The PDK used here is ASAP7 with modified .lib files: the timing, capacitance and power values were changed, while the .lef, .gds and wire RC files are unchanged. All results below are for the modified .lib, and differ from what the original PDK gives.

==> src/rtl/cam_stream_gen.sv <==
// Camera video source: emits vsync/href/byte timing like a parallel RGB565 sensor,
// with four selectable test patterns and a completed-frame counter.
module cam_stream_gen #(
  parameter int H_ACTIVE    = 1280,
  parameter int H_TOTAL     = 1568,
  parameter int VSYNC_LINES = 3,
  parameter int V_BACK      = 17,
  parameter int V_ACTIVE    = 480,
  parameter int V_FRONT     = 10
) (
  input  logic        pclk,
  input  logic        reset,
  input  logic        enable,
  input  logic [1:0]  pattern_sel,
  output logic        cam_vsync,
  output logic        cam_href,
  output logic [7:0]  cam_data,
  output logic        frame_done,
  output logic [15:0] frame_count,
  output logic        busy
);

  typedef enum logic [2:0] {
    IDLE   = 3'd0,
    VSYNC  = 3'd1,
    VBACK  = 3'd2,
    ACTIVE = 3'd3,
    VFRONT = 3'd4
  } state_t;

  localparam logic [11:0] HC_LAST = 12'(H_TOTAL - 1);
  localparam logic [11:0] HC_ACT  = 12'(H_ACTIVE);
  localparam logic [9:0]  VS_LAST = 10'(VSYNC_LINES - 1);
  localparam logic [9:0]  VB_LAST = 10'(V_BACK - 1);
  localparam logic [9:0]  VA_LAST = 10'(V_ACTIVE - 1);
  localparam logic [9:0]  VF_LAST = 10'(V_FRONT - 1);

  state_t      state, state_n;
  logic [11:0] hc, hc_n;
  logic [9:0]  lc, lc_n;
  logic [9:0]  lines_last;
  logic [1:0]  pat_q, pat_n;
  logic [7:0]  bcnt, bcnt_n;
  logic        last_col, last_line;
  logic        vsync_n, href_n, done_n, busy_n;
  logic [7:0]  data_n;
  logic [15:0] pix;

  function automatic logic [15:0] bar_colour(input logic [2:0] sel);
    logic [15:0] c;
    case (sel)
      3'd0:    c = 16'hFFFF;
      3'd1:    c = 16'hFFE0;
      3'd2:    c = 16'h07FF;
      3'd3:    c = 16'h07E0;
      3'd4:    c = 16'hF81F;
      3'd5:    c = 16'hF800;
      3'd6:    c = 16'h001F;
      default: c = 16'h0000;
    endcase
    return c;
  endfunction

  function automatic logic [15:0] pixel_of(input logic [1:0] pat,
                                           input logic [9:0] x,
                                           input logic [7:0] y);
    logic [15:0] p;
    case (pat)
      2'd0:    p = {x[7:0], y};
      2'd1:    p = bar_colour(x[9:7]);
      2'd3:    p = (x[5] ^ y[5]) ? 16'hFFFF : 16'h0000;
      default: p = 16'h0000;
    endcase
    return p;
  endfunction

  function automatic logic [7:0] pick_byte(input logic [15:0] p, input logic odd);
    return odd ? p[7:0] : p[15:8];
  endfunction

  // Next-state and raster counters
  always_comb begin
    state_n    = state;
    hc_n       = hc;
    lc_n       = lc;
    pat_n      = pat_q;
    lines_last = VF_LAST;
    case (state)
      VSYNC:   lines_last = VS_LAST;
      VBACK:   lines_last = VB_LAST;
      ACTIVE:  lines_last = VA_LAST;
      default: lines_last = VF_LAST;
    endcase
    last_col  = (hc == HC_LAST);
    last_line = last_col && (lc == lines_last);

    if (state == IDLE) begin
      if (enable) begin
        state_n = VSYNC;
        hc_n    = '0;
        lc_n    = '0;
        pat_n   = pattern_sel;
      end
    end else begin
      hc_n = last_col ? 12'd0 : hc + 12'd1;
      lc_n = last_col ? lc + 10'd1 : lc;
      if (last_line) begin
        lc_n = '0;
        case (state)
          VSYNC:  state_n = VBACK;
          VBACK:  state_n = ACTIVE;
          ACTIVE: state_n = VFRONT;
          default: begin
            // Frame boundary: only here may enable stop the stream.
            if (enable) begin
              state_n = VSYNC;
              pat_n   = pattern_sel;
            end else begin
              state_n = IDLE;
            end
          end
        endcase
      end
    end
  end

  // Outputs are computed from next-cycle values so the registered copies line up with state
  always_comb begin
    vsync_n = (state_n == VSYNC);
    href_n  = (state_n == ACTIVE) && (hc_n < HC_ACT);
    busy_n  = (state_n != IDLE);
    done_n  = (state_n == VFRONT) && (hc_n == HC_LAST) && (lc_n == VF_LAST);
    pix     = pixel_of(pat_n, hc_n[10:1], lc_n[7:0]);
    data_n  = 8'h00;
    bcnt_n  = bcnt;
    if ((state_n == VSYNC) && (state != VSYNC)) begin
      bcnt_n = 8'h00;
    end else if (href_n) begin
      bcnt_n = bcnt + 8'd1;
    end
    if (href_n) begin
      data_n = (pat_n == 2'd2) ? bcnt : pick_byte(pix, hc_n[0]);
    end
  end

  always_ff @(posedge pclk) begin
    if (reset) begin
      state       <= IDLE;
      hc          <= '0;
      lc          <= '0;
      pat_q       <= '0;
      bcnt        <= '0;
      cam_vsync   <= 1'b0;
      cam_href    <= 1'b0;
      cam_data    <= 8'h00;
      frame_done  <= 1'b0;
      frame_count <= '0;
      busy        <= 1'b0;
    end else begin
      state      <= state_n;
      hc         <= hc_n;
      lc         <= lc_n;
      pat_q      <= pat_n;
      bcnt       <= bcnt_n;
      cam_vsync  <= vsync_n;
      cam_href   <= href_n;
      cam_data   <= data_n;
      frame_done <= done_n;
      busy       <= busy_n;
      if (done_n) begin
        frame_count <= frame_count + 16'd1;
      end
    end
  end

endmodule

==> config.mk <==
export PLATFORM = asap7
export DESIGN_NAME = cam_stream_gen
export DESIGN_NICKNAME = d
export VERILOG_FILES = /design/src/rtl/cam_stream_gen.sv
export SDC_FILE = /design/constraint.sdc
export NUM_CORES = 1
export LEC_CHECK = 0
export ABC_AREA = 1
export BUFFER_PORTS_ARGS = -buffer_cell BUFx2_ASAP7_75t_R
export CAP_MARGIN = 40
export CORE_MARGIN = 0.75
export CORE_UTILIZATION = 40
export CORNER = TC
export CTS_BUF_LIST = BUFx4_ASAP7_75t_R
export CTS_CLUSTER_DIAMETER = 15
export CTS_CLUSTER_SIZE = 12
export DETAILED_ROUTE_END_ITERATION = 8
export PLACE_DENSITY = 0.56
export SLEW_MARGIN = 20
export SYNTH_ARGS = -nofsm -noshare
export SYNTH_HDL_FRONTEND = slang
export SYNTH_SLANG_ARGS = --single-unit
export TC_NLDM_LIB_FILES = /design/modified/asap7sc7p5t_AO_RVT_TT_nldm_211120.lib /design/modified/asap7sc7p5t_INVBUF_RVT_TT_nldm_220122.lib /design/modified/asap7sc7p5t_OA_RVT_TT_nldm_211120.lib /design/modified/asap7sc7p5t_SIMPLE_RVT_TT_nldm_211120.lib /design/modified/asap7sc7p5t_SEQ_RVT_TT_nldm_220123.lib
export TNS_END_PERCENT = 1
==> constraint.sdc <==
# times in ps, capacitances in fF
create_clock -name pclk -period 480 [get_ports pclk]
set_input_delay 24 -clock pclk [delete_from_list [all_inputs] [get_ports pclk]]
set_output_delay 24 -clock pclk [all_outputs]
set_load 1 [all_outputs]
==> asap7_excerpts/config.mk <==
# Some lines of asap7/config.mk
# The design's config.mk overrides what is set with ?=.
export DONT_USE_CELLS          = *x1p*_ASAP7* *xp*_ASAP7*
export DONT_USE_CELLS          += SDF* ICG*
export PLACE_DENSITY ?= 0.60
export MIN_ROUTING_LAYER       ?= M2
export MIN_CLK_ROUTING_LAYER   ?= M4
export MAX_ROUTING_LAYER       ?= M7
==> asap7_excerpts/tech.lef <==
# Some lines of asap7/lef/asap7_tech_1x_201209.lef
LAYER M2
  TYPE ROUTING ;
  DIRECTION HORIZONTAL ;
  WIDTH 0.018 ;
  PITCH 0.045 0.036 ;
END M2
LAYER M3
  TYPE ROUTING ;
  DIRECTION VERTICAL ;
  PITCH 0.036 ;
  WIDTH 0.018 ;
END M3
LAYER M4
  TYPE ROUTING ;
  DIRECTION HORIZONTAL ;
  PITCH 0.048 ;
  WIDTH 0.024 ;
END M4
LAYER M5
  TYPE ROUTING ;
  DIRECTION VERTICAL ;
  PITCH 0.048 ;
  WIDTH 0.024 ;
END M5
LAYER M6
  TYPE ROUTING ;
  DIRECTION HORIZONTAL ;
  PITCH 0.064 ;
  WIDTH 0.032 ;
END M6
LAYER M7
  TYPE ROUTING ;
  DIRECTION VERTICAL ;
  PITCH 0.064 ;
  WIDTH 0.032 ;
  TYPE ROUTING ;
  DIRECTION VERTICAL ;
END M7
# Some lines of asap7/lef/asap7sc7p5t_28_R_1x_220121a.lef
SITE asap7sc7p5t
  CLASS CORE ;
  SIZE 0.054 BY 0.270 ;
END asap7sc7p5t
==> asap7_excerpts/setRC.tcl <==
# Some lines of asap7/setRC.tcl
# kohm/um and fF/um, for estimates until the routed wires are extracted.
set_layer_rc -layer M2 -resistance 4.62311E-02 -capacitance 1.84542E-01
set_layer_rc -layer M3 -resistance 3.63251E-02 -capacitance 1.53955E-01
set_layer_rc -layer M4 -resistance 2.03083E-02 -capacitance 1.89434E-01
set_layer_rc -layer M5 -resistance 1.93005E-02 -capacitance 1.71593E-01
set_layer_rc -layer M6 -resistance 1.18619E-02 -capacitance 1.76146E-01
set_layer_rc -layer M7 -resistance 1.25311E-02 -capacitance 1.47030E-01
set_wire_rc -signal -resistance 3.23151E-02 -capacitance 1.73323E-01
set_wire_rc -clock -resistance 5.13971E-02 -capacitance 1.44549E-01
==> asap7_excerpts/modified/cells.lib <==
/* modified .lib: these are not the original PDK's values */
/* An excerpt, not the whole library; the values are the modified ones that the flow read. It holds,
   for a selection of cell families, the type with the most total area after synthesis (run 1). It
   also covers part of the worst setup path after layout (run 1). Some of that path's arcs have
   their delay table, with only the index points near the path's slews and loads. Where several
   tables fit an arc's edges, the slowest sets its delay; tables that set no delay on this path are
   left out. The other tables are samples, cut to their first index points. Units and nominal
   conditions, the same in each file, are given once. Other cells, attributes and tables are
   omitted. */
/* /design/modified/asap7sc7p5t_AO_RVT_TT_nldm_211120.lib (modified) */
library (asap7sc7p5t_AO_RVT_TT_nldm_211120) {
  delay_model : table_lookup;
  capacitive_load_unit (1,ff);
  leakage_power_unit : "1pW";
  time_unit : "1ps";
  voltage_unit : "1V";
  input_threshold_pct_fall : 50;
  input_threshold_pct_rise : 50;
  nom_voltage : 0.7;
  output_threshold_pct_fall : 50;
  output_threshold_pct_rise : 50;
  slew_lower_threshold_pct_fall : 10;
  slew_lower_threshold_pct_rise : 10;
  slew_upper_threshold_pct_fall : 90;
  slew_upper_threshold_pct_rise : 90;
  lu_table_template (delay_template_7x7_x1) {
    variable_1 : input_net_transition;
    variable_2 : total_output_net_capacitance;
  }
  power_lut_template (power_template_7x7_x1) {
    variable_1 : input_transition_time;
    variable_2 : total_output_net_capacitance;
  }
  cell (AO21x1_ASAP7_75t_R) {
    area : 0.08748;
    pin (Y) {
      direction : output;
      function : "(A1 * A2) + (B)";
      max_capacitance : 46.08;
      timing () {
        related_pin : "A2";
        timing_sense : positive_unate;
        timing_type : combinational;
        cell_fall (delay_template_7x7_x1) {
          index_1 ("40, 80");
          index_2 ("1.44, 2.88");
          values ( \
            "18.5361, 21.7216", \
            "22.645, 25.8733" \
          );
        }
      }
    }
    pin (A1) {
      direction : input;
      capacitance : 0.611627;
      rise_capacitance : 0.611627;
      fall_capacitance : 0.602227;
    }
    pin (A2) {
      direction : input;
      capacitance : 0.627022;
      rise_capacitance : 0.627022;
      fall_capacitance : 0.626571;
    }
    pin (B) {
      direction : input;
      capacitance : 0.627811;
      rise_capacitance : 0.620961;
      fall_capacitance : 0.627811;
    }
  }
  cell (AOI21x1_ASAP7_75t_R) {
    area : 0.11664;
    leakage_power () {
      value : 138.385;
    }
    pin (Y) {
      direction : output;
      function : "(!A1 * !B) + (!A2 * !B)";
      max_capacitance : 23.04;
      internal_power () {
        related_pin : "B";
        when : "(!A1 * !A2)";
        rise_power (power_template_7x7_x1) {
          index_1 ("5, 10");
          index_2 ("0.36, 0.72, 1.44");
          values ( \
            "0.304388, 0.309125, 0.314904", \
            "0.297494, 0.303385, 0.308714" \
          );
        }
      }
    }
    pin (A1) {
      direction : input;
      capacitance : 1.22377;
      rise_capacitance : 1.20871;
      fall_capacitance : 1.22377;
    }
    pin (A2) {
      direction : input;
      capacitance : 1.05962;
      rise_capacitance : 1.05962;
      fall_capacitance : 1.05871;
    }
    pin (B) {
      direction : input;
      capacitance : 1.24781;
      rise_capacitance : 1.24781;
      fall_capacitance : 1.24564;
    }
  }
}
/* /design/modified/asap7sc7p5t_INVBUF_RVT_TT_nldm_220122.lib (modified) */
library (asap7sc7p5t_INVBUF_RVT_TT_nldm_211120) {
  lu_table_template (delay_template_7x7_x1) {
    variable_1 : input_net_transition;
    variable_2 : total_output_net_capacitance;
  }
  cell (BUFx6f_ASAP7_75t_R) {
    area : 0.1458;
    leakage_power () {
      value : 683.484;
    }
    pin (Y) {
      direction : output;
      function : "A";
      max_capacitance : 184.32;
      timing () {
        related_pin : "A";
        timing_sense : positive_unate;
        timing_type : combinational;
        cell_rise (delay_template_7x7_x1) {
          index_1 ("5, 10, 20");
          index_2 ("2.88, 5.76, 11.52");
          values ( \
            "9.84156, 11.464, 14.3131", \
            "11.0013, 12.6204, 15.4737", \
            "13.2161, 14.8286, 17.67" \
          );
        }
      }
    }
    pin (A) {
      direction : input;
      capacitance : 0.962296;
      rise_capacitance : 0.961352;
      fall_capacitance : 0.962296;
    }
  }
  cell (INVx1_ASAP7_75t_R) {
    area : 0.04374;
    leakage_power () {
      value : 48.0893;
    }
    pin (Y) {
      direction : output;
      function : "!A";
      max_capacitance : 46.08;
      timing () {
        related_pin : "A";
        timing_sense : negative_unate;
        timing_type : combinational;
        cell_fall (delay_template_7x7_x1) {
          index_1 ("40, 80, 160");
          index_2 ("11.52, 23.04");
          values ( \
            "34.8758, 58.9742", \
            "44.2235, 68.3527", \
            "59.884, 87.4192" \
          );
        }
      }
    }
    pin (A) {
      direction : input;
      capacitance : 0.551736;
      rise_capacitance : 0.551736;
      fall_capacitance : 0.551486;
    }
  }
}
/* /design/modified/asap7sc7p5t_OA_RVT_TT_nldm_211120.lib (modified) */
library (asap7sc7p5t_OA_RVT_TT_nldm_211120) {
  lu_table_template (delay_template_7x7_x1) {
    variable_1 : input_net_transition;
    variable_2 : total_output_net_capacitance;
  }
  cell (OAI21x1_ASAP7_75t_R) {
    area : 0.11664;
    leakage_power () {
      value : 147.089;
    }
    pin (Y) {
      direction : output;
      function : "(!A1 * !A2) + (!B)";
      max_capacitance : 46.08;
      timing () {
        related_pin : "B";
        timing_sense : negative_unate;
        timing_type : combinational;
        when : "(!A1 * A2)";
        cell_rise (delay_template_7x7_x1) {
          index_1 ("10, 20");
          index_2 ("0.72, 1.44");
          values ( \
            "5.32177, 6.45776", \
            "7.04228, 8.59355" \
          );
        }
      }
    }
    pin (A1) {
      direction : input;
      capacitance : 1.20139;
      rise_capacitance : 1.20139;
      fall_capacitance : 1.18481;
    }
    pin (A2) {
      direction : input;
      capacitance : 1.0287;
      rise_capacitance : 1.0287;
      fall_capacitance : 1.02862;
    }
    pin (B) {
      direction : input;
      capacitance : 1.35075;
      rise_capacitance : 1.34843;
      fall_capacitance : 1.35075;
    }
  }
}
/* /design/modified/asap7sc7p5t_SIMPLE_RVT_TT_nldm_211120.lib (modified) */
library (asap7sc7p5t_SIMPLE_RVT_TT_nldm_211120) {
  lu_table_template (delay_template_7x7_x1) {
    variable_1 : input_net_transition;
    variable_2 : total_output_net_capacitance;
  }
  power_lut_template (power_template_7x7_x1) {
    variable_1 : input_transition_time;
    variable_2 : total_output_net_capacitance;
  }
  cell (AND2x2_ASAP7_75t_R) {
    area : 0.08748;
    leakage_power () {
      value : 140.799;
    }
    pin (Y) {
      direction : output;
      function : "(A * B)";
      max_capacitance : 92.16;
      timing () {
        related_pin : "A";
        timing_sense : positive_unate;
        timing_type : combinational;
        cell_rise (delay_template_7x7_x1) {
          index_1 ("5, 10");
          index_2 ("1.44, 2.88, 5.76");
          values ( \
            "19.4254, 23.0074, 29.2308", \
            "20.6363, 24.2075, 30.4549" \
          );
        }
      }
    }
    pin (A) {
      direction : input;
      capacitance : 0.41566;
      rise_capacitance : 0.41566;
      fall_capacitance : 0.404289;
    }
    pin (B) {
      direction : input;
      capacitance : 0.452637;
      rise_capacitance : 0.452381;
      fall_capacitance : 0.452637;
    }
  }
  cell (NAND2x1_ASAP7_75t_R) {
    area : 0.08748;
    leakage_power () {
      value : 165.136;
    }
    pin (Y) {
      direction : output;
      function : "(!A) + (!B)";
      max_capacitance : 46.08;
    }
    pin (A) {
      direction : input;
      capacitance : 0.821852;
      rise_capacitance : 0.821852;
      fall_capacitance : 0.791796;
    }
    pin (B) {
      direction : input;
      capacitance : 0.821975;
      rise_capacitance : 0.82074;
      fall_capacitance : 0.821975;
    }
  }
  cell (NAND2x2_ASAP7_75t_R) {
    area : 0.1458;
    pin (Y) {
      direction : output;
      function : "(!A) + (!B)";
      max_capacitance : 92.16;
      timing () {
        related_pin : "B";
        timing_sense : negative_unate;
        timing_type : combinational;
        cell_rise (delay_template_7x7_x1) {
          index_1 ("5, 10, 20, 40");
          index_2 ("2.88, 5.76, 11.52, 23.04");
          values ( \
            "11.9866, 18.1088, 30.0152, 53.5784", \
            "13.7461, 19.7991, 31.7442, 55.3204", \
            "17.4269, 23.4854, 35.3785, 59.1007", \
            "23.3258, 30.9846, 43.2722, 66.7795" \
          );
        }
      }
    }
    pin (A) {
      direction : input;
      capacitance : 1.5953;
      rise_capacitance : 1.5953;
      fall_capacitance : 1.53346;
    }
    pin (B) {
      direction : input;
      capacitance : 1.6928;
      rise_capacitance : 1.69166;
      fall_capacitance : 1.6928;
    }
  }
  cell (NOR2x1_ASAP7_75t_R) {
    area : 0.08748;
    leakage_power () {
      value : 115.709;
    }
    pin (Y) {
      direction : output;
      function : "(!A * !B)";
      max_capacitance : 46.08;
      internal_power () {
        related_pin : "B";
        rise_power (power_template_7x7_x1) {
          index_1 ("5, 10, 20");
          index_2 ("0.72, 1.44");
          values ( \
            "0.328437, 0.334873", \
            "0.318024, 0.327928", \
            "0.310874, 0.316152" \
          );
        }
      }
    }
    pin (A) {
      direction : input;
      capacitance : 0.89121;
      rise_capacitance : 0.857731;
      fall_capacitance : 0.89121;
    }
    pin (B) {
      direction : input;
      capacitance : 0.90529;
      rise_capacitance : 0.90529;
      fall_capacitance : 0.903092;
    }
  }
  cell (NOR2x2_ASAP7_75t_R) {
    area : 0.1458;
    pin (Y) {
      direction : output;
      function : "(!A * !B)";
      max_capacitance : 92.16;
      timing () {
        related_pin : "A";
        timing_sense : negative_unate;
        timing_type : combinational;
        cell_fall (delay_template_7x7_x1) {
          index_1 ("5, 10, 20, 40");
          index_2 ("1.44, 2.88, 5.76");
          values ( \
            "7.8865, 10.121, 14.4208", \
            "9.40293, 11.6153, 15.9518", \
            "12.2279, 14.7834, 19.1389", \
            "16.2477, 19.7193, 25.1944" \
          );
        }
      }
    }
    pin (A) {
      direction : input;
      capacitance : 1.7184;
      rise_capacitance : 1.65775;
      fall_capacitance : 1.7184;
    }
    pin (B) {
      direction : input;
      capacitance : 1.82524;
      rise_capacitance : 1.82524;
      fall_capacitance : 1.81873;
    }
  }
  cell (OR4x1_ASAP7_75t_R) {
    area : 0.10206;
    leakage_power () {
      value : 95.9331;
    }
    pin (Y) {
      direction : output;
      function : "(A) + (B) + (C) + (D)";
      max_capacitance : 46.08;
      timing () {
        related_pin : "A";
        timing_sense : positive_unate;
        timing_type : combinational;
        cell_rise (delay_template_7x7_x1) {
          index_1 ("5, 10, 20");
          index_2 ("0.72, 1.44");
          values ( \
            "10.3923, 12.7529", \
            "11.6974, 14.0468", \
            "13.9419, 16.2927" \
          );
        }
      }
    }
    pin (A) {
      direction : input;
      capacitance : 0.500787;
      rise_capacitance : 0.500787;
      fall_capacitance : 0.497698;
    }
    pin (B) {
      direction : input;
      capacitance : 0.463558;
      rise_capacitance : 0.454502;
      fall_capacitance : 0.463558;
    }
    pin (C) {
      direction : input;
      capacitance : 0.460133;
      rise_capacitance : 0.451104;
      fall_capacitance : 0.460133;
    }
    pin (D) {
      direction : input;
      capacitance : 0.476475;
      rise_capacitance : 0.466025;
      fall_capacitance : 0.476475;
    }
  }
  cell (XOR2x2_ASAP7_75t_R) {
    area : 0.16038;
    leakage_power () {
      value : 385.265;
    }
    pin (Y) {
      direction : output;
      function : "(A * !B) + (!A * B)";
      max_capacitance : 92.16;
      timing () {
        related_pin : "A";
        timing_sense : positive_unate;
        timing_type : combinational;
        when : "!B";
        cell_rise (delay_template_7x7_x1) {
          index_1 ("5, 10, 20");
          index_2 ("1.44, 2.88, 5.76");
          values ( \
            "19.2618, 22.5285, 28.1271", \
            "20.2705, 23.5349, 29.1334", \
            "22.1408, 25.39, 30.969" \
          );
        }
      }
    }
    pin (A) {
      direction : input;
      capacitance : 0.745878;
      rise_capacitance : 0.679709;
      fall_capacitance : 0.745878;
    }
    pin (B) {
      direction : input;
      capacitance : 0.787345;
      rise_capacitance : 0.787345;
      fall_capacitance : 0.781113;
    }
  }
}
/* /design/modified/asap7sc7p5t_SEQ_RVT_TT_nldm_220123.lib (modified) */
library (asap7sc7p5t_SEQ_RVT_TT_nldm_220123) {
  lu_table_template (delay_template_7x7) {
    variable_1 : input_net_transition;
    variable_2 : total_output_net_capacitance;
  }
  power_lut_template (passive_power_template_7x1) {
    variable_1 : input_transition_time;
  }
  cell (DFFHQNx1_ASAP7_75t_R) {
    area : 0.2916;
    leakage_power () {
      value : 342.308;
    }
    pin (QN) {
      direction : output;
      function : "IQN";
      max_capacitance : 46.08;
      timing () {
        related_pin : "CLK";
        timing_sense : non_unate;
        timing_type : rising_edge;
        cell_fall (delay_template_7x7) {
          index_1 ("5, 10, 20");
          index_2 ("5.76, 11.52");
          values ( \
            "62.8067, 80.9625", \
            "64.3366, 82.4879", \
            "67.218, 85.3757" \
          );
        }
      }
    }
    pin (CLK) {
      direction : input;
      capacitance : 0.379789;
      rise_capacitance : 0.379574;
      fall_capacitance : 0.379789;
      internal_power () {
        when : "(!D * !QN)";
        fall_power (passive_power_template_7x1) {
          index_1 ("5, 10");
          values ( \
            "0.59679, 0.593221" \
          );
        }
      }
    }
    pin (D) {
      direction : input;
      capacitance : 0.447058;
      rise_capacitance : 0.447058;
      fall_capacitance : 0.444565;
    }
    ff (IQN,IQNN) {
      clocked_on : "CLK";
      next_state : "!D";
    }
  }
}
(results with the modified .lib)
## Yosys cells after proc, flatten, opt, wreduce, memory -nomap -nowiden

Index checks and enable logic that the tools add are counted.

- $add $sub $neg: 4
- Magnitude comparators: 1
- Equal/unequal tests: 20
- Mux-type cells: 22
- Bitwise gates (word level): 2
- Reductions and logical operators: 12

Operators by type and width:

| operator | count |
|---|---|
| $pmux W16 S7 | 1 |
| $pmux W16 S3 | 1 |
| $mux W10 | 4 |
| $mux W12 | 3 |
| $pmux W9 S3 | 1 |
| $eq A12 B11 Y1 const B | 2 |
| $add A16 B1 Y16 const B | 1 |
| $mux W16 | 1 |
| $mux W8 | 2 |
| $eq A3 B2 Y1 const B | 5 |
| $add A12 B1 Y12 const B | 1 |
| $eq A3 B3 Y1 const B | 4 |
| $lt A12 B11 Y1 const B | 1 |
| $add A10 B1 Y10 const B | 1 |
| $eq A10 B10 Y1 | 1 |
| $eq A10 B4 Y1 const B | 1 |
| $eq A3 B1 Y1 const B | 3 |
| $mux W3 | 3 |
| $pmux W3 S3 | 1 |
| $add A8 B1 Y8 const B | 1 |
| $mux W2 | 4 |
| $logic_not A3 Y1 | 2 |
| $logic_and A1 B1 Y1 | 5 |
| $eq A2 B2 Y1 const B | 2 |
| 9 further kinds | 10 |

- Register bits: 63
- Output and inout bits: 28
- Word-level logic and storage cells: 72

## Longest topological paths before layout

Gate-level depths: netlist (run 1).

- Depth after elaboration: 11
- Depth in mapped cells: 18
- Mapped depth without buffers: 16

## Least setup slack after synthesis (run 1)

OpenSTA, ideal clock, no wires.

- Path type: reg2reg
- Start point: reg hc[1]
- End point: reg frame_count[12]
- Library setup time: 17.6 ps
- Arrival time: 277.8 ps
- Data required time: 462.4 ps
- Slack: 184.6 ps
- Cell stages (with the launch flop): 13
- Path buffers: 1
- Clock period less this slack: 295.4 ps
- Cells stage by stage: DFFHQNx1 > NOR2x2 > NAND3x2 > NOR3x1 > XOR2x2 > AOI21x1 > NAND2x2 > NOR2x1 > NAND2x2 > NOR2x2 > BUFx6f > AO21x1 > AOI21x1

- Cells in the longest elaborated chain, start to end: 7
- Elaborated cells on any way between the ends: 16
- Classes of those cells: add/sub (1); eq/ne (4); mux (8); reduce/logical (3)

Ends and longest elaborated chain:

| item | RTL line | text |
|---|---|---|
| start: declaration | 39 | `logic [11:0] hc, hc_n;` |
| start signal: assignment | 161 | `hc <= hc_n;` |
| branches (longest 6 deep; another with $add A12 B1 Y12) | - |  |
| $logic_and A1 B1 Y1 (*) | 132 | `done_n = (state_n == VFRONT) && (hc_n == HC_LAST) && (lc_n == VF_LAST);` |
| end signal: assignment | 171 | `frame_count <= frame_count + 16'd1;` |
| end: declaration | 19 | `output logic [15:0] frame_count,` |

Every way passes the cells marked *.
A chain may end at the register's enable or synchronous reset.

## Worst setup path after layout (run 1)

- Start point: reg state[1]
- End point: reg frame_count[11]

- Cells in the longest elaborated chain, start to end: 9
- Elaborated cells on any way between the ends: 19
- Classes of those cells: eq/ne (7); mux (8); reduce/logical (4)

Ends and longest elaborated chain:

| item | RTL line | text |
|---|---|---|
| start: declaration | 38 | `state_t state, state_n;` |
| start signal: assignment | 160 | `state <= state_n;` |
| $eq A3 B2 Y1 or $eq A3 B1 Y1 (tied branches) | 88, 109 |  |
| $pmux W9 S3 | 88 | `case (state)` |
| $eq A10 B10 Y1 | 95 | `last_line = last_col && (lc == lines_last);` |
| $logic_and A1 B1 Y1 | 95 |  |
| $mux W3 | 107 | `if (last_line) begin` |
| $mux W3 | 97 | `if (state == IDLE) begin` |
| $eq A3 B3 Y1 | 132 |  |
| $logic_and A1 B1 Y1 | 132 |  |
| $logic_and A1 B1 Y1 (*) | 132 |  |

Mark *: on every way between the ends. The rest lies on a longest branch, timed or not.

## The excerpt's cells in the synthesized netlist (run 1)

Instances and area:

| library cell | count | total area (µm²) |
|---|---|---|
| DFFHQNx1 | 63 | 18.371 |
| AOI21x1 | 60 | 6.998 |
| NOR2x1 | 73 | 6.386 |
| INVx1 | 117 | 5.118 |
| AO21x1 | 44 | 3.849 |
| XOR2x2 | 23 | 3.689 |
| NAND2x1 | 42 | 3.674 |
| OAI21x1 | 19 | 2.216 |
| OR4x1 | 21 | 2.143 |
| NAND2x2 | 12 | 1.750 |
| NOR2x2 | 10 | 1.458 |
| BUFx6f | 9 | 1.312 |
| AND2x2 | 11 | 0.962 |
| other types (24) | 143 | 19.639 |
| all cells | 647 | 77.566 |

## Slew, load and delay along the final worst setup path (run 1)

Extracted parasitics: loads include the wires, and delays are computed at the effective capacitance, not at the whole load.

- Path type: reg2reg
- Launch clock arrival: 39.3 ps

Arc by arc:

| library cell | timing arc | edge in and out | input wire delay (ps) | input transition (ps) | fanout | load capacitance (fF) | arc delay (ps) | arrival at the output (ps) |
|---|---|---|---|---|---|---|---|---|
| DFFHQNx1 | CLK -> QN | rise -> fall | 0.0 | 13.8 | 9 | 10.04 | 78.0 | 117.3 |
| INVx3 | A -> Y | fall -> rise | 1.1 | 75.6 | 3 | 3.60 | 15.8 | 134.2 |
| NOR2x2 | A -> Y | rise -> fall | 0.3 | 18.8 | 3 | 3.56 | 15.3 | 149.9 |
| NAND2x2 | B -> Y | fall -> rise | 0.3 | 17.2 | 11 | 13.83 | 38.6 | 188.8 |
| NOR2x2 | B -> Y | rise -> fall | 0.8 | 82.3 | 6 | 6.16 | 32.7 | 222.2 |
| INVx2 | A -> Y | fall -> rise | 0.6 | 37.0 | 7 | 8.02 | 20.0 | 242.8 |
| NOR2x1 | B -> Y | rise -> fall | 0.5 | 28.1 | 1 | 1.32 | 14.5 | 257.8 |
| AOI21x1 | B -> Y | fall -> rise | 0.1 | 23.4 | 12 | 12.47 | 35.6 | 293.6 |
| AOI211x1 | C -> Y | rise -> fall | 0.9 | 71.0 | 1 | 1.49 | 15.0 | 309.5 |
| OAI21x1 | B -> Y | fall -> rise | 0.1 | 17.8 | 1 | 1.12 | 7.5 | 317.1 |
| AOI211x1 | C -> Y | rise -> fall | 0.1 | 14.7 | 1 | 2.10 | 9.1 | 326.3 |
| NAND2x2 | B -> Y | fall -> rise | 0.3 | 22.7 | 17 | 10.21 | 32.7 | 359.3 |
| INVx1 | A -> Y | rise -> fall | 1.4 | 56.5 | 16 | 12.16 | 39.6 | 400.2 |
| AO21x1 | A2 -> Y | fall -> fall | 0.9 | 60.8 | 1 | 1.45 | 20.6 | 421.7 |
| AOI21x1 | A1 -> Y | fall -> rise | 0.1 | 9.4 | 1 | 0.58 | 6.0 | 427.9 |

- Arrival time: 427.9 ps
- Data required time: 508.1 ps
- Slack: 80.2 ps

(results with the modified .lib)
==> impl_results.html, run 1 <==
<table>
<tr><th>Metric</th><th>Value</th></tr>
<tr><th colspan="2">Logic synthesis</th></tr>
<tr><td>Mean cell area of the mapped netlist</td><td>0.120 um^2</td></tr>
<tr><td>Simple-gate share of the synthesized area</td><td>29.4%</td></tr>
<tr><td>Cells after synthesis</td><td>647</td></tr>
<tr><td>XOR/XNOR Fraction of Synth Area</td><td>5.83%</td></tr>
<tr><td>Main flop type after synthesis</td><td>DFFHQNx1</td></tr>
<tr><td>Count of state elements after synthesis</td><td>63</td></tr>
<tr><td>Most common cell in the netlist</td><td>INVx1</td></tr>
<tr><td>Compound-Gate Fraction of Synth Area</td><td>29.6%</td></tr>
<tr><td>Post-synth design cell area</td><td>77.6 um^2</td></tr>
<tr><td>Post-synthesis cell type count</td><td>37</td></tr>
<tr><td>Post-synth top area cell</td><td>DFFHQNx1</td></tr>
<tr><td>Share of synthesized flip-flops with an asynchronous set or reset</td><td>0%</td></tr>
<tr><td>Fraction of post-synthesis cell area in the top cell type by area</td><td>23.7%</td></tr>
<tr><td>YS warnings</td><td>1</td></tr>
<tr><td>Main combinational cell family by area after synthesis</td><td>compound AO/OA/AOI/OAI gates</td></tr>
<tr><td>Biggest area contributors in the synthesized netlist</td><td>DFFHQNx1 (24%), AOI21x1 (9.0%), NOR2x1 (8.2%), INVx1 (6.6%), AO31x2 (6.0%)</td></tr>
<tr><td>Total nets after synthesis</td><td>652</td></tr>
<tr><td>Synthesized-area fraction occupied by adder cells</td><td>0%</td></tr>
<tr><td>Sequential element share of the synthesized area</td><td>23.7%</td></tr>
<tr><td>Most instantiated cells after synthesis</td><td>INVx1 (117), NOR2x1 (73), DFFHQNx1 (63)</td></tr>
<tr><th colspan="2">Finish</th></tr>
<tr><td>Multi-input gate area</td><td>50.3 um^2</td></tr>
<tr><td>Total number of nets in the final design</td><td>665</td></tr>
<tr><td>Fraction of final layout cells sized beyond drive strength 1</td><td>23.8%</td></tr>
<tr><td>Non-filler cells, final</td><td>767</td></tr>
<tr><td>Layout-stage area growth over the synthesis result</td><td>4.96%</td></tr>
<tr><td>FILL cells</td><td>964</td></tr>
<tr><td>Register area</td><td>18.4 um^2</td></tr>
<tr><td>Number of antenna cells inserted</td><td>0</td></tr>
<tr><th colspan="2">Setup path</th></tr>
<tr><td>Kind of critical path</td><td>reg2reg</td></tr>
<tr><td>CP startpoint kind</td><td>register</td></tr>
<tr><td>Endpoint type of the worst setup path</td><td>register</td></tr>
<tr><td>Critical Path AT</td><td>428 ps</td></tr>
<tr><td>Data required time of the critical path</td><td>508 ps</td></tr>
<tr><td>Largest fanout of any net on the critical path</td><td>17</td></tr>
<tr><th colspan="2">Global route</th></tr>
<tr><td>GR Util All Layers</td><td>7.89%</td></tr>
<tr><td>Pin count of the biggest net entering global routing</td><td>41</td></tr>
<tr><td>Total congestion overflow</td><td>0</td></tr>
<tr><td>Number of global-route vias before repair</td><td>4,992</td></tr>
<tr><td>First-pass GRT wire length</td><td>2.43 mm</td></tr>
<tr><th colspan="2">Timing</th></tr>
<tr><td>Total count of max-transition violations in the final report</td><td>0</td></tr>
<tr><td>Fin crit share</td><td>83.3%</td></tr>
<tr><td>Headroom to the max-slew limit</td><td>44.2%</td></tr>
<tr><td>Final period demand of the worst path</td><td>400 ps</td></tr>
<tr><td>Unrepaired setup endpoints after global routing</td><td>false</td></tr>
<tr><td>Worst-Margin Slew</td><td>178 ps</td></tr>
<tr><td>Setup TNS Final</td><td>0 ps</td></tr>
<tr><td>Final hold violation count</td><td>0</td></tr>
<tr><td>Worst setup skew after layout</td><td>2.51 ps</td></tr>
<tr><td>Setup violators final</td><td>0</td></tr>
<tr><td>Post-route worst setup slack</td><td>80.2 ps</td></tr>
<tr><td>Maximum clock rate</td><td>2500 MHz</td></tr>
<tr><th colspan="2">Pwr</th></tr>
<tr><td>Switching power as a share of total power</td><td>26.5%</td></tr>
<tr><td>Sequential share of power</td><td>47.9%</td></tr>
<tr><td>Total net switching power</td><td>0.0000915 W</td></tr>
<tr><td>Portion of total power attributed to combinational logic</td><td>15.3%</td></tr>
<tr><td>Clock network power share</td><td>36.8%</td></tr>
<tr><td>Maximum vdd drop</td><td>1.35 mV</td></tr>
<tr><td>Power density cells</td><td>4250 nW/um^2</td></tr>
<tr><td>Leakage</td><td>94.2 nW</td></tr>
<tr><td>Internal Dissipation</td><td>0.000254 W</td></tr>
<tr><th colspan="2">Floorplanning</th></tr>
<tr><td>Width of the chip</td><td>15.4 um</td></tr>
<tr><td>Standard-cell rows</td><td>51</td></tr>
<tr><td>Starting density of the core</td><td>40.6%</td></tr>
<tr><td>Top Ports</td><td>33</td></tr>
<tr><td>Height of the die</td><td>15.4 um</td></tr>
<tr><td>Core Region</td><td>191 um^2</td></tr>
<tr><td>Die area</td><td>238 um^2</td></tr>
<tr><th colspan="2">Clock network</th></tr>
<tr><td>Clk pin slew, worst setup/hold paths</td><td>14 ps</td></tr>
<tr><td>CTS Hold Bufs</td><td>0</td></tr>
<tr><td>Buffers inserted during post-CTS setup optimization</td><td>0</td></tr>
<tr><td>Number of resized instances in the post-cts repair step</td><td>0</td></tr>
<tr><td>Number of levels the H-tree was split into</td><td>3</td></tr>
<tr><td>Clock sink count</td><td>63</td></tr>
<tr><td>Total CTS buffers</td><td>9</td></tr>
<tr><td>Root buffer selected by CTS</td><td>BUFx4</td></tr>
<tr><td>Latest clock arrival within the worst-skew pair</td><td>40 ps</td></tr>
<tr><td>TritonCTS clock tree</td><td>done</td></tr>
<tr><td>Clock Tree Buf Depth</td><td>2</td></tr>
<tr><th colspan="2">Route</th></tr>
<tr><td>DRC Markers</td><td>0</td></tr>
<tr><td>Antenna-violating nets left</td><td>0</td></tr>
<tr><td>Number of DRC violations after detailed-routing iteration 0</td><td>84</td></tr>
<tr><td>Via-to-Cell Ratio</td><td>6.77</td></tr>
<tr><td>Initial DRT Pass Iterations</td><td>4</td></tr>
<tr><td>Total wire length</td><td>1.50 mm</td></tr>
<tr><td>Total vias in the final route</td><td>5,193</td></tr>
<tr><td>Post-detailed-route wirelength per cell</td><td>1.95 um</td></tr>
<tr><th colspan="2">Run status</th></tr>
<tr><td>Status</td><td>completed</td></tr>
<tr><th colspan="2">Flow run</th></tr>
<tr><td>Number of maximum-capacitance constraint violations</td><td>0</td></tr>
<tr><th colspan="2">Worst hold path</th></tr>
<tr><td>Path category of the worst min-delay check</td><td>in2reg</td></tr>
<tr><th colspan="2">Place</th></tr>
<tr><td>HPWL after detailed placement</td><td>1.18 mm</td></tr>
<tr><td># placed instances</td><td>751</td></tr>
<tr><td>IO Port Bufs</td><td>32</td></tr>
<tr><td>Routability Congestion</td><td>0.579</td></tr>
<tr><td>Setup slack after placement</td><td>76.2 ps</td></tr>
</table>
[final cells by class]
class	instances	share of cell area, %
sequential	63	22.6
clock inverter	6	0.645
clock buffer	10	1.25
tap	102	3.65
timing repair buffer	34	3.08
inverter	125	6.97
multi-input combinational	427	61.8
[sequential cells by signal (all words and copies together) (netlist names)]
register	flops
bcnt	8
busy	1
cam_data	8
cam_href	1
cam_vsync	1
frame_count	16
frame_done	1
hc	12
lc	10
pat_q	2
state	3
[path summary, 6_finish.rpt]
path,start,endpoint,slack (ps),cells after the start
hold / removal,enable,hc[7],22,4
hold reg to reg,frame_count[9],frame_count[9],49,2
setup reg to reg,state[1],frame_count[11],80,14
setup / recovery,state[1],frame_count[11],80,14
[through the flow]
step                util, %  cell area [um^2]  total power, W  hold WS, ps
detailed placement     41.8              79.9        0.000224         49.9
global placement       41.8              79.9        0.000223         49.1
finish                 42.6              81.4        0.000346         22.4
floorplan                 -              77.6        0.000222         40.1
CTS                    42.6              81.4        0.000349         20.8
global route           42.6              81.4        0.000356         21.2
[critical path, stage by stage (launching register included)]
cell	delay [ps]
DFFHQNx1	78
INVx3	16
NOR2x2	15
NAND2x2	39
NOR2x2	33
INVx2	20
NOR2x1	14
AOI21x1	36
AOI211x1	15
OAI21x1	7
AOI211x1	9
NAND2x2	33
INVx1	40
AO21x1	21
AOI21x1	6
[power groups by stage]
stage               Sequential (W)  Clock (W)  Combinational (W)
floorplan                 0.000169          0          0.0000527
CTS                       0.000166   0.000130          0.0000533
global placement          0.000170          0          0.0000527
finish                    0.000166   0.000127          0.0000531
detailed placement        0.000170          0          0.0000532
global route              0.000165   0.000135          0.0000557
[routing by layer]
metal  routed length [um]  share of wire [%]  up-vias  global-route usage, %
M1                      -                  -     2128                      -
M2                    617                 41     2845                   17.4
M3                    781                 52      182                   16.8
M4                     61                4.1       38                   1.42
M5                     37                2.5        0                   2.39
M6                      0                  0        0                      0
M7                      0                  0        -                      0
[cells by family after synthesis]
group           count (synthesis)
compound gates                179
xor+xnor                       28
simple gates                  220
buf+inv                       157
flops                          63
[placed cells by master (no fill, tap or decap), types with 3 or more instances in the layout]
cell type,count
XNOR2x2,3
AO21x1,44
OA21x2,7
AO31x2,20
AOI21x1,60
AOI22x1,13
NOR2x1,73
INVx1,117
OAI21x1,19
OR2x2,11
NOR2x2,10
BUFx2,32
NOR3x1,7
NAND3x1,15
INVx4,6
AOI211x1,13
NAND2x2,12
INVx2,4
OR4x1,21
INVx3,3
OR3x1,5
DFFHQNx1,63
BUFx4,10
AND2x2,11
XOR2x2,23
NAND2x1,42
AND4x1,5
AND3x1,4
Power figures use the tool's default switching activity.
==> inputs of run 2 (changes only) <==
ABC_AREA = 0   (was 1)
PLACE_DENSITY = 0.59   (was 0.56)
clock period = 360 ps   (was 480 ps; I/O delays follow)
(results with the modified .lib)
==> impl_results.html, run 2 <==
<table>
<tr><th>Metric</th><th>Value</th></tr>
<tr><th colspan="2">Setup path</th></tr>
<tr><td>Standard cell with the maximum stage delay on the critical path</td><td>DFFHQNx1</td></tr>
<tr><td>Critical path's top delay family</td><td>simple AND/OR/NAND/NOR gates</td></tr>
<tr><td>Cells along the critical path</td><td>BUFx3 &gt; AND4x1 &gt; AND3x1 &gt; OA211x2 &gt; AND4x2 &gt; NOR3x1 &gt; OR5x1 &gt; OR5x1 &gt; BUFx6f &gt; OR5x1 &gt; AND3x2</td></tr>
<tr><td>CP startpoint kind</td><td>register</td></tr>
<tr><td>Largest fanout of any net on the critical path</td><td>8</td></tr>
<tr><td>Critical Path AT</td><td>391 ps</td></tr>
<tr><td>Startpoint of the most critical setup path</td><td>hc[6]</td></tr>
<tr><td>Number of buffers and inverters on the critical path</td><td>2</td></tr>
<tr><td>Most repeated library cell on the critical path</td><td>OR5x1</td></tr>
<tr><td>Biggest cell delay along the critical path</td><td>44 ps</td></tr>
<tr><td>Worst r2r src</td><td>hc[6]</td></tr>
<tr><td>Data required time of the critical path</td><td>394 ps</td></tr>
<tr><td>Endpoint type of the worst setup path</td><td>register</td></tr>
<tr><td>Kind of critical path</td><td>reg2reg</td></tr>
<tr><th colspan="2">Timing</th></tr>
<tr><td>Fin crit share</td><td>99.1%</td></tr>
<tr><td>Total count of max-transition violations in the final report</td><td>0</td></tr>
<tr><td>Worst setup skew after layout</td><td>3.08 ps</td></tr>
<tr><td>Setup violators final</td><td>0</td></tr>
<tr><td>Final period demand of the worst path</td><td>357 ps</td></tr>
<tr><td>Worst-Margin Slew</td><td>123 ps</td></tr>
<tr><td>Unrepaired setup endpoints after global routing</td><td>true</td></tr>
<tr><td>Setup TNS Final</td><td>0 ps</td></tr>
<tr><td>Final hold violation count</td><td>0</td></tr>
<tr><td>Maximum clock rate</td><td>2800 MHz</td></tr>
<tr><td>Headroom to the max-slew limit</td><td>61.4%</td></tr>
<tr><th colspan="2">Clock network</th></tr>
<tr><td>CTS Hold Bufs</td><td>0</td></tr>
<tr><td>Number of levels the H-tree was split into</td><td>3</td></tr>
<tr><td>TritonCTS clock tree</td><td>done</td></tr>
<tr><td>Clock sink count</td><td>63</td></tr>
<tr><td>Clock Tree Buf Depth</td><td>2</td></tr>
<tr><td>Latest clock arrival within the worst-skew pair</td><td>40 ps</td></tr>
<tr><td>Total CTS buffers</td><td>9</td></tr>
<tr><td>Root buffer selected by CTS</td><td>BUFx4</td></tr>
<tr><td>Clk pin slew, worst setup/hold paths</td><td>13 ps</td></tr>
<tr><th colspan="2">Route</th></tr>
<tr><td>Total wire length</td><td>1.61 mm</td></tr>
<tr><td>Number of DRC violations after detailed-routing iteration 0</td><td>44</td></tr>
<tr><td>Total vias in the final route</td><td>5,601</td></tr>
<tr><td>DRC Markers</td><td>0</td></tr>
<tr><td>Initial DRT Pass Iterations</td><td>3</td></tr>
<tr><td>M4 wire len</td><td>147 um</td></tr>
<tr><td>Post-detailed-route wirelength per cell</td><td>2.06 um</td></tr>
<tr><td>Length of routed M3 wiring</td><td>822 um</td></tr>
<tr><td>DRT M2 WL</td><td>607 um</td></tr>
<tr><td>Antenna-violating nets left</td><td>0</td></tr>
<tr><td>Via-to-Cell Ratio</td><td>7.16</td></tr>
<tr><th colspan="2">Global route</th></tr>
<tr><td>GR Util All Layers</td><td>9.32%</td></tr>
<tr><td>Total congestion overflow</td><td>0</td></tr>
<tr><td>Number of global-route vias before repair</td><td>5,117</td></tr>
<tr><td>Pin count of the biggest net entering global routing</td><td>28</td></tr>
<tr><td>First-pass GRT wire length</td><td>2.49 mm</td></tr>
<tr><th colspan="2">Finish</th></tr>
<tr><td>Regs by FF count</td><td>frame_count: 16 flops, hc: 12 flops, lc: 10 flops</td></tr>
<tr><td>Non-filler cells, final</td><td>782</td></tr>
<tr><td>Most flops, register</td><td>frame_count</td></tr>
<tr><td>Final Cell Area</td><td>81.1 um^2</td></tr>
<tr><td>Top library cells by usage in the layout, fill and taps aside</td><td>BUFx3 (105), INVx1 (69), DFFHQNx1 (63), AND2x2 (39), OR3x1 (35)</td></tr>
<tr><td>FILL cells</td><td>857</td></tr>
<tr><td>Number of flip-flops under the largest register name</td><td>16</td></tr>
<tr><td>Fraction of final layout cells sized beyond drive strength 1</td><td>41.1%</td></tr>
<tr><td>Number of antenna cells inserted</td><td>0</td></tr>
<tr><td>Most common library cell in the layout ignoring fill and taps</td><td>BUFx3</td></tr>
<tr><td>Total number of nets in the final design</td><td>688</td></tr>
<tr><td>Layout-stage area growth over the synthesis result</td><td>21.0%</td></tr>
<tr><th colspan="2">Run status</th></tr>
<tr><td>Status</td><td>completed</td></tr>
<tr><th colspan="2">Logic synthesis</th></tr>
<tr><td>Total nets after synthesis</td><td>570</td></tr>
<tr><td>Most instantiated cells after synthesis</td><td>INVx1 (69), DFFHQNx1 (63), AND2x2 (39)</td></tr>
<tr><td>Sequential element share of the synthesized area</td><td>27.4%</td></tr>
<tr><td>Share of synthesized flip-flops with an asynchronous set or reset</td><td>0%</td></tr>
<tr><td>Fraction of post-synthesis cell area in the top cell type by area</td><td>27.4%</td></tr>
<tr><td>YS warnings</td><td>1</td></tr>
<tr><td>Most common cell in the netlist</td><td>INVx1</td></tr>
<tr><td>Cells after synthesis</td><td>565</td></tr>
<tr><td>Mean cell area of the mapped netlist</td><td>0.119 um^2</td></tr>
<tr><td>Post-synth design cell area</td><td>67.1 um^2</td></tr>
<tr><td>Main flop type after synthesis</td><td>DFFHQNx1</td></tr>
<tr><td>Post-synthesis cell type count</td><td>42</td></tr>
<tr><td>Biggest area contributors in the synthesized netlist</td><td>DFFHQNx1 (27%), AND2x2 (5.1%), OR3x1 (4.7%), INVx1 (4.5%), NOR2x1 (3.9%)</td></tr>
<tr><td>Count of state elements after synthesis</td><td>63</td></tr>
<tr><td>Post-synth top area cell</td><td>DFFHQNx1</td></tr>
<tr><th colspan="2">Floorplanning</th></tr>
<tr><td>Height of the die</td><td>14.4 um</td></tr>
<tr><td>Die area</td><td>209 um^2</td></tr>
<tr><td>Core Region</td><td>164 um^2</td></tr>
<tr><td>Standard-cell rows</td><td>47</td></tr>
<tr><td>Width of the chip</td><td>14.4 um</td></tr>
<tr><td>Starting density of the core</td><td>40.9%</td></tr>
<tr><td>Top Ports</td><td>33</td></tr>
<tr><th colspan="2">Worst hold path</th></tr>
<tr><td>Path category of the worst min-delay check</td><td>in2reg</td></tr>
<tr><td>Launch instance of the worst min-delay path</td><td>reset</td></tr>
<tr><th colspan="2">Place</th></tr>
<tr><td>HPWL after detailed placement</td><td>1.25 mm</td></tr>
<tr><td>IO Port Bufs</td><td>32</td></tr>
<tr><td>Routability Congestion</td><td>0.588</td></tr>
<tr><td>Area post-placement</td><td>77.1 um^2</td></tr>
<tr><td># placed instances</td><td>742</td></tr>
<tr><th colspan="2">Flow run</th></tr>
<tr><td>Number of maximum-capacitance constraint violations</td><td>0</td></tr>
<tr><th colspan="2">Pwr</th></tr>
<tr><td>Total design power</td><td>0.000452 W</td></tr>
<tr><td>Maximum vdd drop</td><td>1.73 mV</td></tr>
<tr><td>Leakage</td><td>119 nW</td></tr>
<tr><td>Power density cells</td><td>5580 nW/um^2</td></tr>
</table>
==> run 2: repair_timing <==
action / in CTS / in global routing
setup buffers: 2 / 22
gates resized for setup: 2 / 2
pin swaps: 4 / 24
setup endpoints to repair: 8 / 14
==> run 2: layout make-up <==
type / instances / area (um^2) / area share, %
Multi-Input combinational cell: 392 / 42.4 / 52.3
Clock inverter: 6 / 0.437 / 0.539
Inverter: 69 / 3.02 / 3.72
Tap cell: 94 / 2.74 / 3.38
Timing Repair Buffer: 148 / 13.1 / 16.1
Sequential cell: 63 / 18.4 / 22.6
Clock buffer: 10 / 1.02 / 1.26
==> run 2: metrics by stage <==
stage          util [%]  setup slack [ps]  hold slack, ps
2_1_floorplan         -              3.04            42.8
3_3_place_gp       47.1            -0.935            44.5
5_1_grt            49.5             -2.34            11.1
3_5_place_dp       47.1             -5.82            45.1
6_report           49.5              3.35            11.0
4_1_cts            48.2             0.247            10.1
==> run 2: worst paths after layout <==
check                                  endpoint  slack (ps)  cells past startpoint
worst max-delay path            frame_count[13]           3                     11
worst min-delay path            frame_count[14]          11                      2
worst min register to register      cam_data[7]          45                      1
worst max register to register  frame_count[13]           3                     11
==> run 2: logic make-up after synthesis <==
family                    after synthesis  share of synthesized area (%)
AOI/OAI and AO/OA                     125                           22.4
xor gates and xnor gates               12                           2.89
buffers and inverters                 110                           9.89
DFF                                    63                           27.4
and+or+nand+nor                       255                           37.4
==> run 2: report_power, final <==
part | internal (W) | total [W] | switching (W)
Sequential | 0.000219 | 0.000220 | 0.000000889
Clock | 0.0000929 | 0.000162 | 0.0000694
Combinational | 0.0000372 | 0.0000703 | 0.0000330
==> run 2: layer usage <==
metal | share of wire (%) | global-route usage [%] | vias to the layer above
M1 | - | - | 2237
M2 | 38 | 20.9 | 2992
M3 | 51 | 19.4 | 339
M4 | 9.1 | 2.20 | 33
M5 | 2.0 | 2.57 | 0
M6 | 0 | 0 | 0
M7 | 0 | 0 | -
==> inputs of run 3 (changes only) <==
CTS_CLUSTER_SIZE = unset   (was 12)
RECOVER_POWER = 50   (was unset)
(results with the modified .lib)
==> impl_results.html, run 3 (same netlist as run 2, synthesis figures left out) <==
<table>
<tr><th>Metric</th><th>Value</th></tr>
<tr><th colspan="2">Route</th></tr>
<tr><td>DRT M2 WL</td><td>607 um</td></tr>
<tr><td>M4 wire len</td><td>147 um</td></tr>
<tr><td>Post-detailed-route wirelength per cell</td><td>2.06 um</td></tr>
<tr><td>Total wire length</td><td>1.61 mm</td></tr>
<tr><td>Via-to-Cell Ratio</td><td>7.16</td></tr>
<tr><td>Initial DRT Pass Iterations</td><td>3</td></tr>
<tr><td>Number of DRC violations after detailed-routing iteration 0</td><td>44</td></tr>
<tr><td>Antenna-violating nets left</td><td>0</td></tr>
<tr><td>Total vias in the final route</td><td>5,601</td></tr>
<tr><td>DRC Markers</td><td>0</td></tr>
<tr><td>Length of routed M3 wiring</td><td>822 um</td></tr>
<tr><th colspan="2">Clock network</th></tr>
<tr><td>Clock Tree Buf Depth</td><td>2</td></tr>
<tr><td>TritonCTS clock tree</td><td>done</td></tr>
<tr><td>CTS Hold Bufs</td><td>0</td></tr>
<tr><td>Total CTS buffers</td><td>9</td></tr>
<tr><td>Clock sink count</td><td>63</td></tr>
<tr><td>Root buffer selected by CTS</td><td>BUFx4</td></tr>
<tr><td>Number of levels the H-tree was split into</td><td>3</td></tr>
<tr><td>Clk pin slew, worst setup/hold paths</td><td>13 ps</td></tr>
<tr><td>Latest clock arrival within the worst-skew pair</td><td>40 ps</td></tr>
<tr><th colspan="2">Place</th></tr>
<tr><td>IO Port Bufs</td><td>32</td></tr>
<tr><td>Area post-placement</td><td>77.1 um^2</td></tr>
<tr><td>HPWL after detailed placement</td><td>1.25 mm</td></tr>
<tr><td>Routability Congestion</td><td>0.588</td></tr>
<tr><td># placed instances</td><td>742</td></tr>
<tr><th colspan="2">Setup path</th></tr>
<tr><td>Endpoint type of the worst setup path</td><td>register</td></tr>
<tr><td>CP startpoint kind</td><td>register</td></tr>
<tr><td>Worst r2r src</td><td>hc[6]</td></tr>
<tr><td>Critical Path AT</td><td>391 ps</td></tr>
<tr><td>Largest fanout of any net on the critical path</td><td>8</td></tr>
<tr><td>Startpoint of the most critical setup path</td><td>hc[6]</td></tr>
<tr><td>Data required time of the critical path</td><td>394 ps</td></tr>
<tr><td>Kind of critical path</td><td>reg2reg</td></tr>
<tr><th colspan="2">Floorplanning</th></tr>
<tr><td>Starting density of the core</td><td>40.9%</td></tr>
<tr><td>Height of the die</td><td>14.4 um</td></tr>
<tr><td>Top Ports</td><td>33</td></tr>
<tr><td>Standard-cell rows</td><td>47</td></tr>
<tr><td>Die area</td><td>209 um^2</td></tr>
<tr><td>Core Region</td><td>164 um^2</td></tr>
<tr><td>Width of the chip</td><td>14.4 um</td></tr>
<tr><th colspan="2">Global route</th></tr>
<tr><td>Number of global-route vias before repair</td><td>5,117</td></tr>
<tr><td>GR Util All Layers</td><td>9.32%</td></tr>
<tr><td>First-pass GRT wire length</td><td>2.49 mm</td></tr>
<tr><td>Pin count of the biggest net entering global routing</td><td>28</td></tr>
<tr><td>Total congestion overflow</td><td>0</td></tr>
<tr><th colspan="2">Timing</th></tr>
<tr><td>Worst-Margin Slew</td><td>123 ps</td></tr>
<tr><td>Unrepaired setup endpoints after global routing</td><td>true</td></tr>
<tr><td>Setup TNS Final</td><td>0 ps</td></tr>
<tr><td>Final hold violation count</td><td>0</td></tr>
<tr><td>Worst hold slack after final layout</td><td>11.0 ps</td></tr>
<tr><td>Worst setup skew after layout</td><td>3.08 ps</td></tr>
<tr><td>Headroom to the max-slew limit</td><td>61.4%</td></tr>
<tr><td>Final period demand of the worst path</td><td>357 ps</td></tr>
<tr><td>Fin crit share</td><td>99.1%</td></tr>
<tr><td>Setup violators final</td><td>0</td></tr>
<tr><td>Total count of max-transition violations in the final report</td><td>0</td></tr>
<tr><td>Maximum clock rate</td><td>2800 MHz</td></tr>
<tr><th colspan="2">Run status</th></tr>
<tr><td>Status</td><td>completed</td></tr>
<tr><th colspan="2">Finish</th></tr>
<tr><td>Number of antenna cells inserted</td><td>0</td></tr>
<tr><td>Non-filler cells, final</td><td>782</td></tr>
<tr><td>Top library cells by usage in the layout, fill and taps aside</td><td>BUFx3 (104), INVx1 (69), DFFHQNx1 (63), AND2x2 (39), OR3x1 (35)</td></tr>
<tr><td>Total number of nets in the final design</td><td>688</td></tr>
<tr><td>Most common library cell in the layout ignoring fill and taps</td><td>BUFx3</td></tr>
<tr><td>Layout-stage area growth over the synthesis result</td><td>21.0%</td></tr>
<tr><td>Most flops, register</td><td>frame_count</td></tr>
<tr><td>Regs by FF count</td><td>frame_count: 16 flops, hc: 12 flops, lc: 10 flops</td></tr>
<tr><td>Final Cell Area</td><td>81.1 um^2</td></tr>
<tr><td>Number of flip-flops under the largest register name</td><td>16</td></tr>
<tr><td>Fraction of final layout cells sized beyond drive strength 1</td><td>41.1%</td></tr>
<tr><th colspan="2">Flow run</th></tr>
<tr><td>Number of maximum-capacitance constraint violations</td><td>0</td></tr>
<tr><th colspan="2">Pwr</th></tr>
<tr><td>Leakage</td><td>119 nW</td></tr>
<tr><td>Maximum vdd drop</td><td>1.73 mV</td></tr>
<tr><td>Power density cells</td><td>5580 nW/um^2</td></tr>
<tr><th colspan="2">Worst hold path</th></tr>
<tr><td>Path category of the worst min-delay check</td><td>in2reg</td></tr>
<tr><td>Launch instance of the worst min-delay path</td><td>reset</td></tr>
</table>
==> run 3: cell types whose count changed in the layout (fill, tap and decap cells not counted) <==
cell | previous run | this run
BUFx3 | 105 | 104
BUFx2 | 32 | 33
==> run 3: per-stage QoR <==
stage	total power [W]	util, %	setup WS [ps]
floorplan	0.000281	-	3.04
global placement	0.000294	47.1	-0.935
detailed placement	0.000295	47.1	-5.82
CTS	0.000454	48.2	0.247
global route	0.000464	49.5	-2.34
finish	0.000452	49.5	3.35
==> run 3: metal layers <==
layer / share of wire, % / global-route usage, %
M4: 9.1 / 2.20
M7: 0 / 0
M5: 2.0 / 2.57
M6: 0 / 0
M2: 38 / 20.9
M3: 51 / 19.4
==> run 3: cell type report <==
cell class	instances	area (um^2)
Clock buffer	10	1.02
Clock inverter	6	0.437
Fill cell	858	82.7
Inverter	69	3.02
Multi-Input combinational cell	392	42.4
Sequential cell	63	18.4
Tap cell	94	2.74
Timing Repair Buffer	148	13.1
==> run 3: path summary, 6_finish.rpt <==
path,end,slack (ps),depth (start not counted)
min reg2reg,cam_data[7],45,1
min,frame_count[14],11,2
max,frame_count[13],3,11
max reg2reg,frame_count[13],3,11
==> run 3: power by group <==
part,internal [W],switching (W)
sequential,0.000219,0.000000889
combinational,0.0000371,0.0000330
clock,0.0000929,0.0000694
==> run 3: what timing repair did <==
| action | 4_1_cts | 5_1_grt |
|---|---|---|
| setup endpoints to repair | 8 | 14 |
| gates resized for setup | 2 | 2 |
| setup buffers | 2 | 22 |
| pin swaps | 4 | 24 |
==> run 3: worst max-delay path, stage by stage (launching register included) <==
cell      delay [ps]
DFFHQNx1          44
BUFx3             14
AND4x1            36
AND3x1            33
OA211x2           22
AND4x2            40
NOR3x1            19
OR5x1             31
OR5x1             35
BUFx6f            15
OR5x1             40
AND3x2            21
